### src/rtl/bdpsk_lut_sequencer_pkg.sv
// Shared constants, state encoding and address helper for the BDPSK LUT sequencer.
package bdpsk_pkg;
  localparam int LUT_DEPTH = 32;
  localparam int LUT_AW    = 5;
  localparam logic [LUT_AW-1:0] HALF_TURN = 5'd16;

  typedef enum logic [1:0] {
    ST_IDLE = 2'd0,
    ST_PRE  = 2'd1,
    ST_RUN  = 2'd2
  } seq_state_e;

  // A 180 degree phase flip is a half-table offset; the 5-bit add wraps modulo 32.
  function automatic logic [LUT_AW-1:0] lut_addr_of(input logic [LUT_AW-1:0] phase,
                                                     input logic p);
    return phase + (p ? HALF_TURN : '0);
  endfunction
endpackage

### src/rtl/bdpsk_lut_sequencer_if.sv
// Bit-source handshake and LUT address stream of the BDPSK sequencer.
interface bdpsk_lut_sequencer_if;
  logic                          bit_in;
  logic                          bit_valid;
  logic                          bit_ready;
  logic [bdpsk_pkg::LUT_AW-1:0]  lut_addr;
  logic                          sample_valid;
  logic                          symbol_start;
  logic                          busy;
  logic                          burst_end;

  modport master (
    output bit_in, bit_valid,
    input  bit_ready, lut_addr, sample_valid, symbol_start, busy, burst_end
  );

  modport slave (
    input  bit_in, bit_valid,
    output bit_ready, lut_addr, sample_valid, symbol_start, busy, burst_end
  );
endinterface

### src/rtl/bdpsk_lut_sequencer_strobe_div.sv
// Sample-rate divider: strobe_o is high once every SAMPLE_DIV cycles; load_i makes it fire next cycle.
module sample_strobe_div #(
  parameter int SAMPLE_DIV = 1
) (
  input  logic clk_i,
  input  logic rst_i,
  input  logic load_i,
  output logic strobe_o
);
  localparam int CW = (SAMPLE_DIV > 1) ? $clog2(SAMPLE_DIV) : 1;
  localparam logic [CW-1:0] LAST = CW'(SAMPLE_DIV - 1);

  logic [CW-1:0] cnt_q;

  always_ff @(posedge clk_i or posedge rst_i) begin
    if (rst_i)               cnt_q <= '0;
    else if (load_i)         cnt_q <= LAST;
    else if (cnt_q == LAST)  cnt_q <= '0;
    else                     cnt_q <= cnt_q + CW'(1);
  end

  assign strobe_o = (cnt_q == LAST);
endmodule

### src/rtl/bdpsk_lut_sequencer.sv
// BDPSK LUT address sequencer with differential encoding and programmable sample rate.
// Optional reference-symbol preamble per burst: define BDPSK_SEQ_PREAMBLE_EN.
module bdpsk_lut_sequencer
  import bdpsk_pkg::*;
#(
  parameter int CARRIERS_PER_SYMBOL = 4,
  parameter int SAMPLE_DIV          = 1
) (
  input  logic                  clk,
  input  logic                  reset,
  bdpsk_lut_sequencer_if.slave  seq
);
  localparam logic [1:0] IDLE = ST_IDLE;
  localparam logic [1:0] RUN  = ST_RUN;
`ifdef BDPSK_SEQ_PREAMBLE_EN
  localparam logic [1:0] PRE  = ST_PRE;
`endif
  localparam logic [LUT_AW-1:0] PHASE_LAST = LUT_AW'(LUT_DEPTH - 1);
  localparam logic [7:0]        CAR_LAST   = 8'(CARRIERS_PER_SYMBOL - 1);

  logic [1:0]        state_q, state_d;
  logic              p_q, p_d;
  logic [LUT_AW-1:0] phase_q, phase_d;
  logic [LUT_AW-1:0] addr_q, addr_d;
  logic [7:0]        car_q, car_d;
  logic              burst_end_q, burst_end_d;
`ifdef BDPSK_SEQ_PREAMBLE_EN
  logic              bit_q, bit_d;
`endif
  logic              strobe, load, active, last_sample, xfer;

  sample_strobe_div #(.SAMPLE_DIV(SAMPLE_DIV)) u_div (
    .clk_i    (clk),
    .rst_i    (reset),
    .load_i   (load),
    .strobe_o (strobe)
  );

  // phase_q/car_q describe the sample currently shown on lut_addr, so the
  // strobe cycle is the cycle that sample is valid.
  assign active        = (state_q != IDLE);
  assign last_sample   = active && strobe && (phase_q == PHASE_LAST) && (car_q == CAR_LAST);
  assign seq.bit_ready = (state_q == IDLE) || ((state_q == RUN) && last_sample);
  assign xfer          = seq.bit_valid && seq.bit_ready;
  assign load          = (state_q == IDLE) && xfer;

  assign seq.lut_addr     = addr_q;
  assign seq.sample_valid = active && strobe;
  assign seq.symbol_start = active && strobe && (phase_q == '0) && (car_q == '0);
  assign seq.busy         = active;
  assign seq.burst_end    = burst_end_q;

  always_comb begin
    state_d     = state_q;
    p_d         = p_q;
    phase_d     = phase_q;
    car_d       = car_q;
    addr_d      = addr_q;
    burst_end_d = 1'b0;
`ifdef BDPSK_SEQ_PREAMBLE_EN
    bit_d       = bit_q;
`endif
    if (state_q == IDLE) begin
      if (xfer) begin
        phase_d = '0;
        car_d   = '0;
`ifdef BDPSK_SEQ_PREAMBLE_EN
        bit_d   = seq.bit_in;
        p_d     = 1'b0;
        state_d = PRE;
`else
        p_d     = seq.bit_in;
        state_d = RUN;
`endif
        addr_d  = lut_addr_of('0, p_d);
      end
    end else if (strobe) begin
      if (last_sample) begin
        phase_d = '0;
        car_d   = '0;
`ifdef BDPSK_SEQ_PREAMBLE_EN
        if (state_q == PRE) begin
          p_d     = p_q ^ bit_q;
          state_d = RUN;
        end else
`endif
        if (xfer) begin
          p_d = p_q ^ seq.bit_in;
        end else begin
          state_d     = IDLE;
          burst_end_d = 1'b1;
        end
        // Going idle keeps the last address on the bus.
        if (state_d != IDLE) addr_d = lut_addr_of('0, p_d);
      end else begin
        if (phase_q == PHASE_LAST) begin
          phase_d = '0;
          car_d   = car_q + 8'd1;
        end else begin
          phase_d = phase_q + LUT_AW'(1);
        end
        addr_d = lut_addr_of(phase_d, p_q);
      end
    end
  end

  always_ff @(posedge clk or posedge reset) begin
    if (reset) begin
      state_q     <= IDLE;
      p_q         <= 1'b0;
      phase_q     <= '0;
      car_q       <= '0;
      addr_q      <= '0;
      burst_end_q <= 1'b0;
`ifdef BDPSK_SEQ_PREAMBLE_EN
      bit_q       <= 1'b0;
`endif
    end else begin
      state_q     <= state_d;
      p_q         <= p_d;
      phase_q     <= phase_d;
      car_q       <= car_d;
      addr_q      <= addr_d;
      burst_end_q <= burst_end_d;
`ifdef BDPSK_SEQ_PREAMBLE_EN
      bit_q       <= bit_d;
`endif
    end
  end
endmodule

### src/flat_wrapper.sv
// flat-port wrapper written by rule: the top's interface ports become plain ports
module bdpsk_lut_sequencer_flat import bdpsk_pkg::*;
#(
  parameter int CARRIERS_PER_SYMBOL = 4,
  parameter int SAMPLE_DIV          = 1
)
  (clk, reset, seq_bit_in, seq_bit_valid, seq_bit_ready, seq_lut_addr, seq_sample_valid, seq_symbol_start, seq_busy, seq_burst_end);
  bdpsk_lut_sequencer_if seq_i ();
  input  logic clk;
  input  logic reset;
  input wire logic [$bits(seq_i.bit_in)-1:0] seq_bit_in;
  input wire logic [$bits(seq_i.bit_valid)-1:0] seq_bit_valid;
  output wire logic [$bits(seq_i.bit_ready)-1:0] seq_bit_ready;
  output wire logic [$bits(seq_i.lut_addr)-1:0] seq_lut_addr;
  output wire logic [$bits(seq_i.sample_valid)-1:0] seq_sample_valid;
  output wire logic [$bits(seq_i.symbol_start)-1:0] seq_symbol_start;
  output wire logic [$bits(seq_i.busy)-1:0] seq_busy;
  output wire logic [$bits(seq_i.burst_end)-1:0] seq_burst_end;
  assign seq_i.bit_in = seq_bit_in;
  assign seq_i.bit_valid = seq_bit_valid;
  assign seq_bit_ready = seq_i.bit_ready;
  assign seq_lut_addr = seq_i.lut_addr;
  assign seq_sample_valid = seq_i.sample_valid;
  assign seq_symbol_start = seq_i.symbol_start;
  assign seq_busy = seq_i.busy;
  assign seq_burst_end = seq_i.burst_end;
  bdpsk_lut_sequencer #(.CARRIERS_PER_SYMBOL(CARRIERS_PER_SYMBOL), .SAMPLE_DIV(SAMPLE_DIV)) u_core (.clk(clk), .reset(reset), .seq(seq_i));
endmodule
### config.mk
export PLATFORM = ihp-sg13g2
export DESIGN_NAME = bdpsk_lut_sequencer_flat
export DESIGN_NICKNAME = d
export VERILOG_FILES = /design/src/rtl/bdpsk_lut_sequencer_pkg.sv /design/src/rtl/bdpsk_lut_sequencer_if.sv /design/src/rtl/bdpsk_lut_sequencer_strobe_div.sv /design/src/rtl/bdpsk_lut_sequencer.sv /design/src/flat_wrapper.sv
export SDC_FILE = /design/constraint.sdc
export NUM_CORES = 1
export LEC_CHECK = 0
export BUFFER_PORTS_ARGS = -buffer_cell sg13g2_buf_2
export CORE_UTILIZATION = 51
export CTS_BUF_LIST = sg13g2_buf_16
export DETAILED_ROUTE_END_ITERATION = 8
export HOLD_SLACK_MARGIN = 0.06
export PLACE_DENSITY = 0.81
export SETUP_SLACK_MARGIN = 0.1
export SLEW_MARGIN = 20
export SYNTH_ARGS = -nofsm -noshare
export SYNTH_HDL_FRONTEND = slang
export SYNTH_SLANG_ARGS = --single-unit
### constraint.sdc
create_clock -name clk -period 1.2 [get_ports clk]
set_input_delay 0.12 -clock clk [delete_from_list [all_inputs] [get_ports clk]]
set_output_delay 0.12 -clock clk [all_outputs]
set_load 0.02 [all_outputs]
### Word level (Yosys, flattened, before mapping)

Index checks and enable logic that the tools add are counted.

* output and inout bits: 10
* register bits after elaboration: 23

* add/sub/neg operators: 4
* multiplexer cells: 43
* eq/ne operators: 6
* bitwise logic cells: 2
* reduce and logical (&&, ||, !) cells: 20

Operators by type and width (number)
* two-way mux 5 bit: 16
* two-way mux 8 bit: 5
* two-way mux 2 bit: 8
* two-way mux 1 bit: 14
* AND reduction 3 bit: 3
* adder 8 x 1 -> 8 bit, second input constant: 1
* == test 8 x 2 -> 1 bit, second input constant: 1
* logical AND 1 bit: 8
* logical NOT 8 bit: 1
* nonzero test 2 bit: 3
* adder 5 x 1 -> 5 bit, second input constant: 1
* adder 5 bit: 1
* == test 5 bit, second input constant: 1
* logical NOT 5 bit: 1
* != test 2 x 1 -> 1 bit, second input constant: 2
* != test 3 bit, second input constant: 1
* nonzero test 3 bit: 1
* == test 2 bit, second input constant: 1
* logical NOT 2 bit: 1
* AND reduction 2 bit: 1
* adder 1 bit, second input constant: 1
* logical OR 1 bit: 1
* NOT 1 bit: 1
* XOR 1 bit: 1

### Logic depth before layout (Yosys ltp)

Gate-level depths: netlist (run 1).

* depth in word-level cells: 16
* gate-level depth with buffers: 8

### Cells and area by module

From an unflattened synthesis (run 1), not the netlist that was laid out.

* cells, all modules: 134
* area total of the unflattened synthesis: 2135.5 µm²

Modules (own cells, without submodules)
* bdpsk_lut_sequencer: seq. area each 1028.8 µm², area each 2121.0 µm², cells an instance 132, times used 1
* sample_strobe_div: seq. area each 0.0 µm², area each 14.5 µm², cells an instance 2, times used 1

### Worst setup path after synthesis (run 1)

Ideal clock, no wire load.

* path kind: register to register
* start: register u_core.phase_q[0]
* end: register u_core.p_q
* buffers on the path: 2
* stages on the path, launching flop included: 9
* path slack: 0.027 ns
* required time: 1.071 ns
* data arrival time: 1.045 ns
* clock period less this slack: 1.173 ns
* library setup time: 0.129 ns
* cell sequence: dfrbpq_1 > and3_1 > buf_8 > and2_1 > buf_2 > a21oi_1 > inv_1 > nand3_1 > a22oi_1

* cells in the longest elaborated chain, start to end: 13
* elaborated cells between the ends (all ways): 16
* classes of those cells: 2 x eq/ne; 7 x mux; 7 x reduce/logical

RTL lines
* from (decl): line bdpsk_lut_sequencer.sv:23 `logic [LUT_AW-1:0] phase_q, phase_d;`
* from (signal assigned): line bdpsk_lut_sequencer.sv:121 `phase_q <= phase_d;`
* == test 5 bit (*): line bdpsk_lut_sequencer.sv:42 `assign last_sample = active && strobe && (phase_q == PHASE_LAST) && (car_q == CAR_LAST);`
* logical AND 1 bit (*) (2 in series): line bdpsk_lut_sequencer.sv:42
* logical AND 1 bit (*): line bdpsk_lut_sequencer.sv:43 `assign seq.bit_ready = (state_q == IDLE) || ((state_q == RUN) && last_sample);`
* logical OR 1 bit (*): line bdpsk_lut_sequencer.sv:43
* named net seq_bit_ready: line flat_wrapper.sv:13 `output wire logic [$bits(seq_i.bit_ready)-1:0] seq_bit_ready;`
* logical AND 1 bit (*): line bdpsk_lut_sequencer.sv:44 `assign xfer = seq.bit_valid && seq.bit_ready;`
* two-way mux 1 bit: line bdpsk_lut_sequencer.sv:87 `if (xfer) begin`
* two-way mux 1 bit: line bdpsk_lut_sequencer.sv:78 `if (last_sample) begin`
* two-way mux 1 bit: line bdpsk_lut_sequencer.sv:77 `end else if (strobe) begin`
* two-way mux 1 bit: line bdpsk_lut_sequencer.sv:63 `if (state_q == IDLE) begin`
* two-way mux 1 bit: line bdpsk_lut_sequencer.sv:78
* two-way mux 1 bit: line bdpsk_lut_sequencer.sv:77
* two-way mux 1 bit: line bdpsk_lut_sequencer.sv:63
* to (signal assigned): line bdpsk_lut_sequencer.sv:120 `p_q <= p_d;`
* to (decl): line bdpsk_lut_sequencer.sv:22 `logic p_q, p_d;`

The timed path passes the listed nets; every way through them passes the cells marked *. The select of a mux whose other input is x is not followed.
A chain may end at the register's enable or synchronous reset.

### Worst setup path in the final report (run 1)

* start: register u_core.car_q[6]
* end: register u_core.p_q

* cells in the longest elaborated chain, start to end: 12
* elaborated cells between the ends (all ways): 15
* classes of those cells: 2 x eq/ne; 7 x mux; 6 x reduce/logical

RTL lines
* from (decl): line bdpsk_lut_sequencer.sv:25 `logic [7:0] car_q, car_d;`
* from (signal assigned): line bdpsk_lut_sequencer.sv:122 `car_q <= car_d;`
* == test 8 x 2 -> 1 bit (*): line bdpsk_lut_sequencer.sv:42
* logical AND 1 bit (*): line bdpsk_lut_sequencer.sv:42
* logical AND 1 bit: line bdpsk_lut_sequencer.sv:43
* logical OR 1 bit: line bdpsk_lut_sequencer.sv:43
* logical AND 1 bit: line bdpsk_lut_sequencer.sv:44
* two-way mux 1 bit: line bdpsk_lut_sequencer.sv:87
* two-way mux 1 bit: line bdpsk_lut_sequencer.sv:78
* two-way mux 1 bit: line bdpsk_lut_sequencer.sv:77
* two-way mux 1 bit: line bdpsk_lut_sequencer.sv:63
* two-way mux 1 bit: line bdpsk_lut_sequencer.sv:78
* two-way mux 1 bit: line bdpsk_lut_sequencer.sv:77
* two-way mux 1 bit: line bdpsk_lut_sequencer.sv:63

Mark *: on every way between the ends. The rest lies on a longest branch, timed or not. The select of a mux whose other input is x is not followed.

==> flow_metrics.py, run 1 <==
metrics = {
    "status": {
        "outcome": "complete, no violations",
    },
    "final_layout": {
        "final_layout_size_suffix_gt1_share_pct": 26.2,
        "utilization_pct": 69.0,
        "syn_to_final_growth_pct": 28.2,
        "num_antenna_cells": 0,
        "nNetsFinal": 167,
    },
    "sta": {
        "worst_slew_pin_slew_ps": 231,
        "finalCritPeriodShare_pct": 93.5,
        "period_needed_ps": 1120,
        "clock_skew_ps": 1.33,
        "hold_slack_ps": 170,
        "maxSlewHeadroom_pct": 90.8,
        "drv_fanout": 0,
        "rsz0062_at_grt": "yes",
        "fmax_mhz": 891,
        "finalSetupViolCount": 0,
        "fin_ws_ps": 78.3,
        "tns_ps": 0,
        "slew_viol_final": 0,
        "hold_violations": 0,
    },
    "min_path": {
        "hold_depth": 2,
        "min_from": "seq_bit_valid",
        "hp-class": "in -> reg",
    },
    "critical_path": {
        "worstSetupPathType": "reg -> reg",
        "crit_start": "u_core.car_q[6]",
        "worstSetupStartpointType": "flip-flop",
        "rrSetupSlack_ps": 80,
        "worstPathArrival_ps": 1120,
        "required_ps": 1200,
        "reg2reg_from": "u_core.car_q[6]",
        "r2r_cells": 6,
        "crit_path_max_fanout": 4,
        "end_kind": "flip-flop",
    },
    "synthesis": {
        "netlist_instances": 124,
        "synth_comb_area_leader": "simple AND/OR/NAND/NOR gates",
        "synth-simple-area-share_pct": 21.7,
        "yosys_most_used_dff": "dfrbpq_1",
        "ys_ff_latch": 21,
        "netlist_area_mm2": 0.00205,
        "synth_top_cell_by_area": "dfrbpq_1",
        "synth_cell_types": 26,
        "ys_top_cells_by_area": "dfrbpq_1 50%, o21ai_1 7.1%, a21o_1 6.2%",
        "syn_nets": 128,
        "synth_mux_area_share_pct": 0.887,
        "syn_avg_cell_area_um2": 16.5,
        "synth_top_cell_area_share_pct": 50.3,
        "synth-compound-area-share_pct": 18.1,
        "ys_warn_count": 1,
        "yosysSeqAreaShare_pct": 50.3,
        "synth_xor_area_share_pct": 3.55,
    },
    "floorplan": {
        "ios": 14,
        "core_area_mm2": 0.00380,
        "start_util_pct": 53.8,
        "die_height_um": 98.4,
        "die_width_um": 98.4,
        "dieArea_mm2": 0.00967,
        "rows": 16,
        "tapCellCount": 0,
    },
    "grt": {
        "gr-total-overflow": 0,
        "grt_pass1_wl_um": 6430,
        "grtUsageTotal_pct": 6.29,
        "grt_max_degree": 9,
        "grt_pass1_vias": 1073,
        "antenna_found_initial": 0,
    },
    "detailed_routing": {
        "wl_per_cell_um": 24.7,
        "dr.pass1.iters": 4,
        "drc_errors": 0,
        "drtAntennaViolNets": 0,
        "drt_iter0_markers": 82,
        "wirelength_um": 4060,
        "route.vias.total": 1108,
        "vias_per_cell": 6.76,
    },
    "clock_tree": {
        "cts.path.max_buffers": 2,
        "cts_buffers": 5,
        "path_clk_slew_ps": 20,
        "h-tree-depth": 2,
        "cts_sinks": 21,
        "cts_hold_buf": 0,
        "cts-root-buf": "buf_16",
        "clock_latency_ps": 130,
        "cts_tree": "built",
    },
    "pwr": {
        "peakVddDrop_uv": 8160,
        "power.leakage_nw": 96.1,
        "power_density_mw_per_mm2": 1080,
    },
    "place": {
        "io_buffer_count": 13,
        "dp_slack_ps": 22.9,
        "dpl.hpwl_um": 2820,
        "finalWeightedCongestion": 0.455,
    },
    "job": {
        "maxCapViolCount": 0,
    },
}
## through the flow
stage	power [W]	instances	instance area, um^2
detailed placement	0.00189	143	2200
finish	0.00283	164	2620
global placement	0.00186	143	2200
CTS	0.00276	156	2490
floorplan	0.00173	124	2050
global route	0.00296	164	2620
## path summary, 6_finish.rpt
kind / end
worst max-delay path: u_core.p_q
worst min-delay path: u_core.car_q[7]
worst max register to register: u_core.p_q
worst min register to register: u_core.seq.lut_addr[4]
max in group asynchronous: u_core.car_q[2]
min in group asynchronous: u_core.car_q[1]
## layout make-up
cell class / count / area (um^2)
Inverter: 8 / 47.2
Fill cell: 172 / 1180
Clock inverter: 3 / 16.3
Clock buffer: 5 / 227
Timing Repair Buffer: 39 / 365
Sequential cell: 21 / 1050
Multi-Input combinational cell: 88 / 924
## placed cells by master, fill, tap and decap left out
master and count:
and2_1 3, buf_8 3, a21o_1 10, o21ai_1 16
dfrbpq_1 12, nor4_1 1, buf_1 18, a21oi_2 2
and3_1 2, nand2b_1 2, xor2_1 3, a21oi_1 3
nor3_2 1, nand3b_1 2, nor3_1 2, nor2_1 7
nand4_1 4, and3_2 1, inv_1 9, and4_1 4
nor2b_1 1, a22oi_1 3, inv_2 2, dfrbpq_2 9
xnor2_1 2, mux2_1 1, buf_16 5, and2_2 1
nand2_1 9, nor2_2 1, buf_2 18, nand3_1 6
a221oi_1 1
## where the power goes
part / internal [W] / switching [W]
Combinational: 0.000281 / 0.000320
Clock: 0.000613 / 0.000225
Sequential: 0.00127 / 0.000117
Total: 0.00217 / 0.000662
## cells by family after synthesis
family	after synthesis
AOI/OAI and AO/OA	35
xor gates and xnor gates	5
and+or+nand+nor	47
muxes	1
DFF	21
buffers and inverters	15
## sequential cells by signal (all words and copies together) (netlist names)
signal,flops
u_core.phase_q,5
u_core.car_q,8
u_core.state_q,1
u_core.p_q,1
u_core.seq.lut_addr,5
u_core.seq.burst_end,1
## cell usage after synthesis (3+ instances only)
cell	number
and4_1	4
xor2_1	3
nor2_1	8
a22oi_1	3
a21oi_1	4
nand2_1	9
a21o_1	10
buf_1	5
inv_1	8
nor3_1	3
and3_1	3
and2_1	4
nand3_1	6
dfrbpq_1	21
o21ai_1	16
nand4_1	4
## critical path, cell delays in order, from the launching register on
cell and delay, ps:
dfrbpq_2 190, nor3_2 110, and4_1 220, buf_2 110, nand4_1 170, o21ai_1 80
a22oi_1 100
## per-layer routing
layer	wire (um)	GRT usage, %	up-vias
Metal3	1730	9.17	59
Metal5	0	0	-
Metal4	378	0.985	0
Metal2	1950	16.0	511
Metal1	-	-	538
## repair_timing
| item | in CTS | in global routing |
|---|---|---|
| endpoints found under the setup margin | 8 | 12 |
| pin swaps | 4 | 10 |
| gates resized for setup | 5 | 16 |
| cloned | 0 | 0 |
| setup buffers | 5 | 8 |
Power figures use the tool's default switching activity.
==> run 2: changes to the inputs <==
--- a/config.mk
+++ b/config.mk
@@ -6,11 +6,12 @@
 export NUM_CORES = 1
 export LEC_CHECK = 0
 export BUFFER_PORTS_ARGS = -buffer_cell sg13g2_buf_2
-export CORE_UTILIZATION = 51
+export CORE_AREA = 18 18 81 84
 export CTS_BUF_LIST = sg13g2_buf_16
 export DETAILED_ROUTE_END_ITERATION = 8
-export HOLD_SLACK_MARGIN = 0.06
-export PLACE_DENSITY = 0.81
+export DIE_AREA = 0 0 99 102
+export HOLD_SLACK_MARGIN = 0.15
+export PLACE_DENSITY = 0.8
 export SETUP_SLACK_MARGIN = 0.1
 export SLEW_MARGIN = 20
 export SYNTH_ARGS = -nofsm -noshare
==> constraint.sdc (replaced) <==
create_clock -name clk -period 1.1 [get_ports clk]
set_input_delay 0.11 -clock clk [delete_from_list [all_inputs] [get_ports clk]]
set_output_delay 0.11 -clock clk [all_outputs]
set_load 0.02 [all_outputs]
==> flow_metrics.py, run 2 (synthesis results as in run 1) <==
metrics = {
    "clock_tree": {
        "cts_buffers": 5,
        "path_clk_slew_ps": 20,
        "cts_sinks": 21,
        "cts-root-buf": "buf_16",
        "clock_latency_ps": 130,
        "h-tree-depth": 2,
        "cts_tree": "built",
        "cts.path.max_buffers": 2,
    },
    "pwr": {
        "peakVddDrop_uv": 7910,
        "power.leakage_nw": 101,
        "seqPwrFrac_pct": 47.5,
        "design_power_total_w": 0.00314,
        "power_density_mw_per_mm2": 1110,
        "p_int_w": 0.00241,
        "clkPwrFrac_pct": 29.1,
        "combPwrFrac_pct": 23.4,
        "swShare_pct": 23.4,
        "switching_power_w": 0.000735,
    },
    "detailed_routing": {
        "drc_errors": 0,
        "drtAntennaViolNets": 0,
        "dr.pass1.iters": 4,
        "route.vias.total": 1093,
        "wirelength_um": 4180,
        "drt_iter0_markers": 57,
        "wl_per_cell_um": 23.5,
        "vias_per_cell": 6.14,
    },
    "sta": {
        "clock_skew_ps": 0.570,
        "slew_viol_final": 0,
        "rsz0062_at_grt": "yes",
        "period_needed_ps": 1050,
        "fmax_mhz": 949,
        "tns_ps": 0,
        "maxSlewHeadroom_pct": 90.4,
        "worst_slew_pin_slew_ps": 242,
        "finalCritPeriodShare_pct": 95.8,
        "hold_violations": 0,
        "drv_fanout": 0,
        "finalSetupViolCount": 0,
    },
    "critical_path": {
        "crit_chain": "nor3_2 -> and4_1 -> buf_2 -> and3_1 -> buf_8",
        "slowest_delay_ps": 190,
        "required_ps": 990,
        "end_kind": "output pin",
        "worstSetupPathType": "reg -> out",
        "cp_slowest_cell": "dfrbpq_2",
        "crit_path_max_fanout": 3,
        "worstSetupStartpointType": "flip-flop",
        "worstPathArrival_ps": 940,
    },
    "final_layout": {
        "fillers": 173,
        "final_layout_size_suffix_gt1_share_pct": 30.3,
        "mostFrequentLayoutCells": "25 x buf_1, 22 x buf_2, 16 x o21ai_1",
        "multi_input_area_um2": 945,
        "largest-register": "u_core.car_q",
        "nNetsFinal": 181,
        "layout_commonest_cell": "buf_1",
        "num_antenna_cells": 0,
        "regArea_mm2": 0.00105,
        "syn_to_final_growth_pct": 38.1,
        "largest_reg_flops": 8,
    },
    "place": {
        "dpl.hpwl_um": 2940,
        "io_buffer_count": 13,
        "finalWeightedCongestion": 0.470,
    },
    "min_path": {
        "hp-class": "in -> reg",
    },
    "floorplan": {
        "rows": 17,
        "start_util_pct": 51.0,
        "tapCellCount": 0,
        "die_height_um": 102,
        "dieArea_mm2": 0.0101,
        "die_width_um": 99,
        "core_area_mm2": 0.00401,
        "ios": 14,
    },
    "grt": {
        "gr-total-overflow": 0,
        "grtUsageTotal_pct": 6.05,
        "grt_pass1_vias": 1034,
        "grt_pass1_wl_um": 6510,
        "antenna_found_initial": 0,
        "grt_max_degree": 9,
    },
    "job": {
        "maxCapViolCount": 0,
    },
    "status": {
        "outcome": "complete, no violations",
    },
}
run 2: cell count changes in the layout (fill, tap and decap cells not counted), moves of 2 or more:
cell / before / now
buf_1: 18 / 25
nand2_1: 9 / 7
nand2_2: 0 / 2
nor2_2: 1 / 3
inv_2: 2 / 0
buf_2: 18 / 22
nor2_1: 7 / 5
run 2: worst paths after layout:
| path | start | to | slack [ps] | cells after the start |
|---|---|---|---|---|
| setup / recovery | u_core.car_q[3] | seq_symbol_start | 50 | 5 |
| hold / removal | seq_bit_in | u_core.p_q | 190 | 3 |
| setup reg to reg | u_core.car_q[3] | u_core.seq.lut_addr[4] | 50 | 6 |
| hold reg to reg | u_core.seq.lut_addr[1] | u_core.seq.lut_addr[1] | 300 | 2 |
| max in group asynchronous | reset | u_core.p_q | 470 | 3 |
| min in group asynchronous | reset | u_core.state_q[1] | 320 | 2 |
run 2: layer usage:
layer	global-route usage [%]	part of all wire (%)	routed length, um
Metal2	16.5	55	2300
Metal3	8.18	36	1500
Metal4	0.376	9.1	382
Metal5	0	0	0
run 2: cell type report:
class,count,share of cell area (%)
Clock inverter,3,0.578
Timing Repair Buffer,53,19.0
Clock buffer,5,8.02
Multi-Input combinational cell,88,33.4
Sequential cell,21,37.0
Inverter,8,1.99
run 2: stage by stage:
stage / setup slack [ps] / area (um^2) / std cells / hold WS, ps / util [%]
2_1_floorplan: -3.60 / 2060 / 124 / 222 / -
3_3_place_gp: 18.8 / 2310 / 157 / 273 / 57.6
3_5_place_dp: -8.10 / 2310 / 157 / 275 / 57.6
4_1_cts: 58.4 / 2680 / 172 / 180 / 66.8
5_1_grt: -1.34 / 2830 / 178 / 209 / 70.5
6_report: 45.9 / 2830 / 178 / 187 / 70.5
run 2: critical path, delay by kind of cell, from the launching register on:
kind	cells	cell delay, ps
AND/OR/NAND/NOR	3	430
flip-flops	1	190
buffers and inverters	2	190
run 2: repair_timing:
action                                 4_1_cts  5_1_grt
endpoints found under the hold margin        1        0
hold buffers                                 1        0
pin swaps                                   11       16
setup buffers                                6        6
setup endpoints to repair                   20       20
resized for setup                           17       20
run 2: power groups by stage:
| stage | combinational (W) | sequential [W] | clock (W) |
|---|---|---|---|
| after detailed placement | 0.000651 | 0.00148 | 0 |
| after global placement | 0.000631 | 0.00146 | 0 |
| after CTS | 0.000697 | 0.00149 | 0.000924 |
| after global routing | 0.000819 | 0.00151 | 0.000959 |
| final | 0.000735 | 0.00149 | 0.000914 |
| after floorplan | 0.000334 | 0.00156 | 0 |
==> run 3: changes to the inputs <==
--- a/config.mk
+++ b/config.mk
@@ -7,7 +7,7 @@
 export LEC_CHECK = 0
 export BUFFER_PORTS_ARGS = -buffer_cell sg13g2_buf_2
 export CORE_AREA = 18 18 81 84
-export CTS_BUF_LIST = sg13g2_buf_16
+export CTS_BUF_LIST = sg13g2_buf_8
 export DETAILED_ROUTE_END_ITERATION = 8
 export DIE_AREA = 0 0 99 102
 export HOLD_SLACK_MARGIN = 0.15
==> flow_metrics.py, run 3 (synthesis results as in run 1) <==
metrics = {
    "place": {
        "finalWeightedCongestion": 0.470,
        "dpl.hpwl_um": 2940,
        "placed_cell_area_mm2": 0.00231,
        "io_buffer_count": 13,
    },
    "final_layout": {
        "multi_input_area_um2": 940,
        "largest_reg_flops": 8,
        "utilization_pct": 68.6,
        "largest-register": "u_core.car_q",
        "nNetsFinal": 186,
        "final_layout_size_suffix_gt1_share_pct": 26.8,
        "num_antenna_cells": 0,
        "layout_commonest_cell": "buf_1",
        "regArea_mm2": 0.00105,
        "mostFrequentLayoutCells": "33 x buf_1, 18 x buf_2, 16 x o21ai_1",
        "syn_to_final_growth_pct": 34.3,
        "final_cell_area_mm2": 0.00275,
        "fillers": 177,
    },
    "min_path": {
        "hold_depth": 3,
        "hp-class": "in -> reg",
        "min_from": "seq_bit_in",
    },
    "sta": {
        "drv_fanout": 0,
        "rsz0062_at_grt": "yes",
        "fmax_mhz": 939,
        "finalSetupViolCount": 0,
        "period_needed_ps": 1060,
        "maxSlewHeadroom_pct": 90.0,
        "clock_skew_ps": 0.853,
        "worst_slew_pin_slew_ps": 251,
        "tns_ps": 0,
        "finalCritPeriodShare_pct": 96.8,
        "hold_violations": 0,
        "slew_viol_final": 0,
    },
    "floorplan": {
        "rows": 17,
        "die_height_um": 102,
        "dieArea_mm2": 0.0101,
        "start_util_pct": 51.0,
        "die_width_um": 99,
        "core_area_mm2": 0.00401,
        "ios": 14,
        "tapCellCount": 0,
    },
    "critical_path": {
        "crit_chain": "nor3_2 -> and4_1 -> buf_2 -> and3_1 -> buf_8",
        "crit_cells": 5,
        "crit_start": "u_core.car_q[3]",
        "cp_slowest_cell": "dfrbpq_2",
        "crit_buf_inv": 2,
        "worstSetupStartpointType": "flip-flop",
        "rrSetupSlack_ps": 50,
        "slowest_delay_ps": 190,
        "worstSetupPathType": "reg -> out",
        "reg2reg_from": "u_core.car_q[3]",
        "crit_path_max_fanout": 3,
        "worstPathArrival_ps": 950,
        "end_kind": "output pin",
        "r2r_cells": 6,
        "path_delay_family": "simple AND/OR/NAND/NOR gates",
        "required_ps": 990,
    },
    "clock_tree": {
        "cts_sinks": 21,
        "cts.path.max_buffers": 2,
        "cts-root-buf": "buf_8",
        "path_clk_slew_ps": 30,
        "cts_buffers": 5,
        "clock_latency_ps": 140,
        "h-tree-depth": 2,
        "cts_tree": "built",
    },
    "detailed_routing": {
        "route.metal4.wl_um": 252,
        "wl_per_cell_um": 22.5,
        "wl_metal2_um": 2340,
        "vias_per_cell": 6.08,
        "route.vias.total": 1112,
        "dr.pass1.iters": 4,
        "drc_errors": 0,
        "wirelength_um": 4110,
        "drtAntennaViolNets": 0,
        "wl_metal3_um": 1520,
        "drt_iter0_markers": 74,
    },
    "job": {
        "maxCapViolCount": 0,
    },
    "pwr": {
        "design_power_total_w": 0.00278,
        "power_density_mw_per_mm2": 1010,
        "peakVddDrop_uv": 6740,
        "power.leakage_nw": 103,
    },
    "grt": {
        "antenna_found_initial": 0,
        "gr-total-overflow": 0,
        "grt_pass1_vias": 1027,
        "grt_max_degree": 9,
        "grtUsageTotal_pct": 5.96,
        "grt_pass1_wl_um": 6370,
    },
    "status": {
        "outcome": "complete, no violations",
    },
}
run 3: power by group:
group	total, W	internal, W	switching, W
clock network	0.000545	0.000343	0.000202
logic	0.000743	0.000352	0.000391
registers	0.00149	0.00139	0.000106
run 3: metal layers:
metal | up-vias | part of all wire [%] | track usage [%]
Metal1 | 572 | - | -
Metal2 | 504 | 57 | 16.0
Metal3 | 36 | 37 | 8.40
Metal4 | 0 | 6.1 | 0.235
Metal5 | - | 0 | 0
run 3: worst paths after layout:
path	to
hold reg to reg	u_core.seq.lut_addr[1]
max in group asynchronous	u_core.seq.lut_addr[4]
hold / removal	u_core.p_q
setup reg to reg	u_core.seq.lut_addr[4]
min in group asynchronous	u_core.car_q[1]
setup / recovery	seq_symbol_start
run 3: what timing repair did:
| item | CTS | global route |
|---|---|---|
| endpoints found under the hold margin | 1 | 0 |
| resized for setup | 16 | 17 |
| setup buffers | 7 | 10 |
| endpoints found under the setup margin | 20 | 20 |
| hold buffers | 1 | 0 |
| pin swaps | 12 | 16 |
run 3: tightest hold or removal path, delay by kind of cell:
family,cells,cell delay [ps]
simple gates,1,50
compound gates,1,50
buf+inv,1,80
run 3: layout make-up:
cell class,count,share of cell area (%)
inverters,8,2.05
repair buffers,58,20.9
clock buffers,5,4.29
flip-flops and latches,21,38.0
multi-input cells,88,34.2
clock inverters,3,0.594
run 3: metrics by stage:
stage	hold WS, ps	cells	setup slack, ps
6_report	181	183	35.4
5_1_grt	194	183	-17.2
4_1_cts	171	173	52.3
3_5_place_dp	275	157	-8.10
3_3_place_gp	273	157	18.8
2_1_floorplan	222	124	-3.60
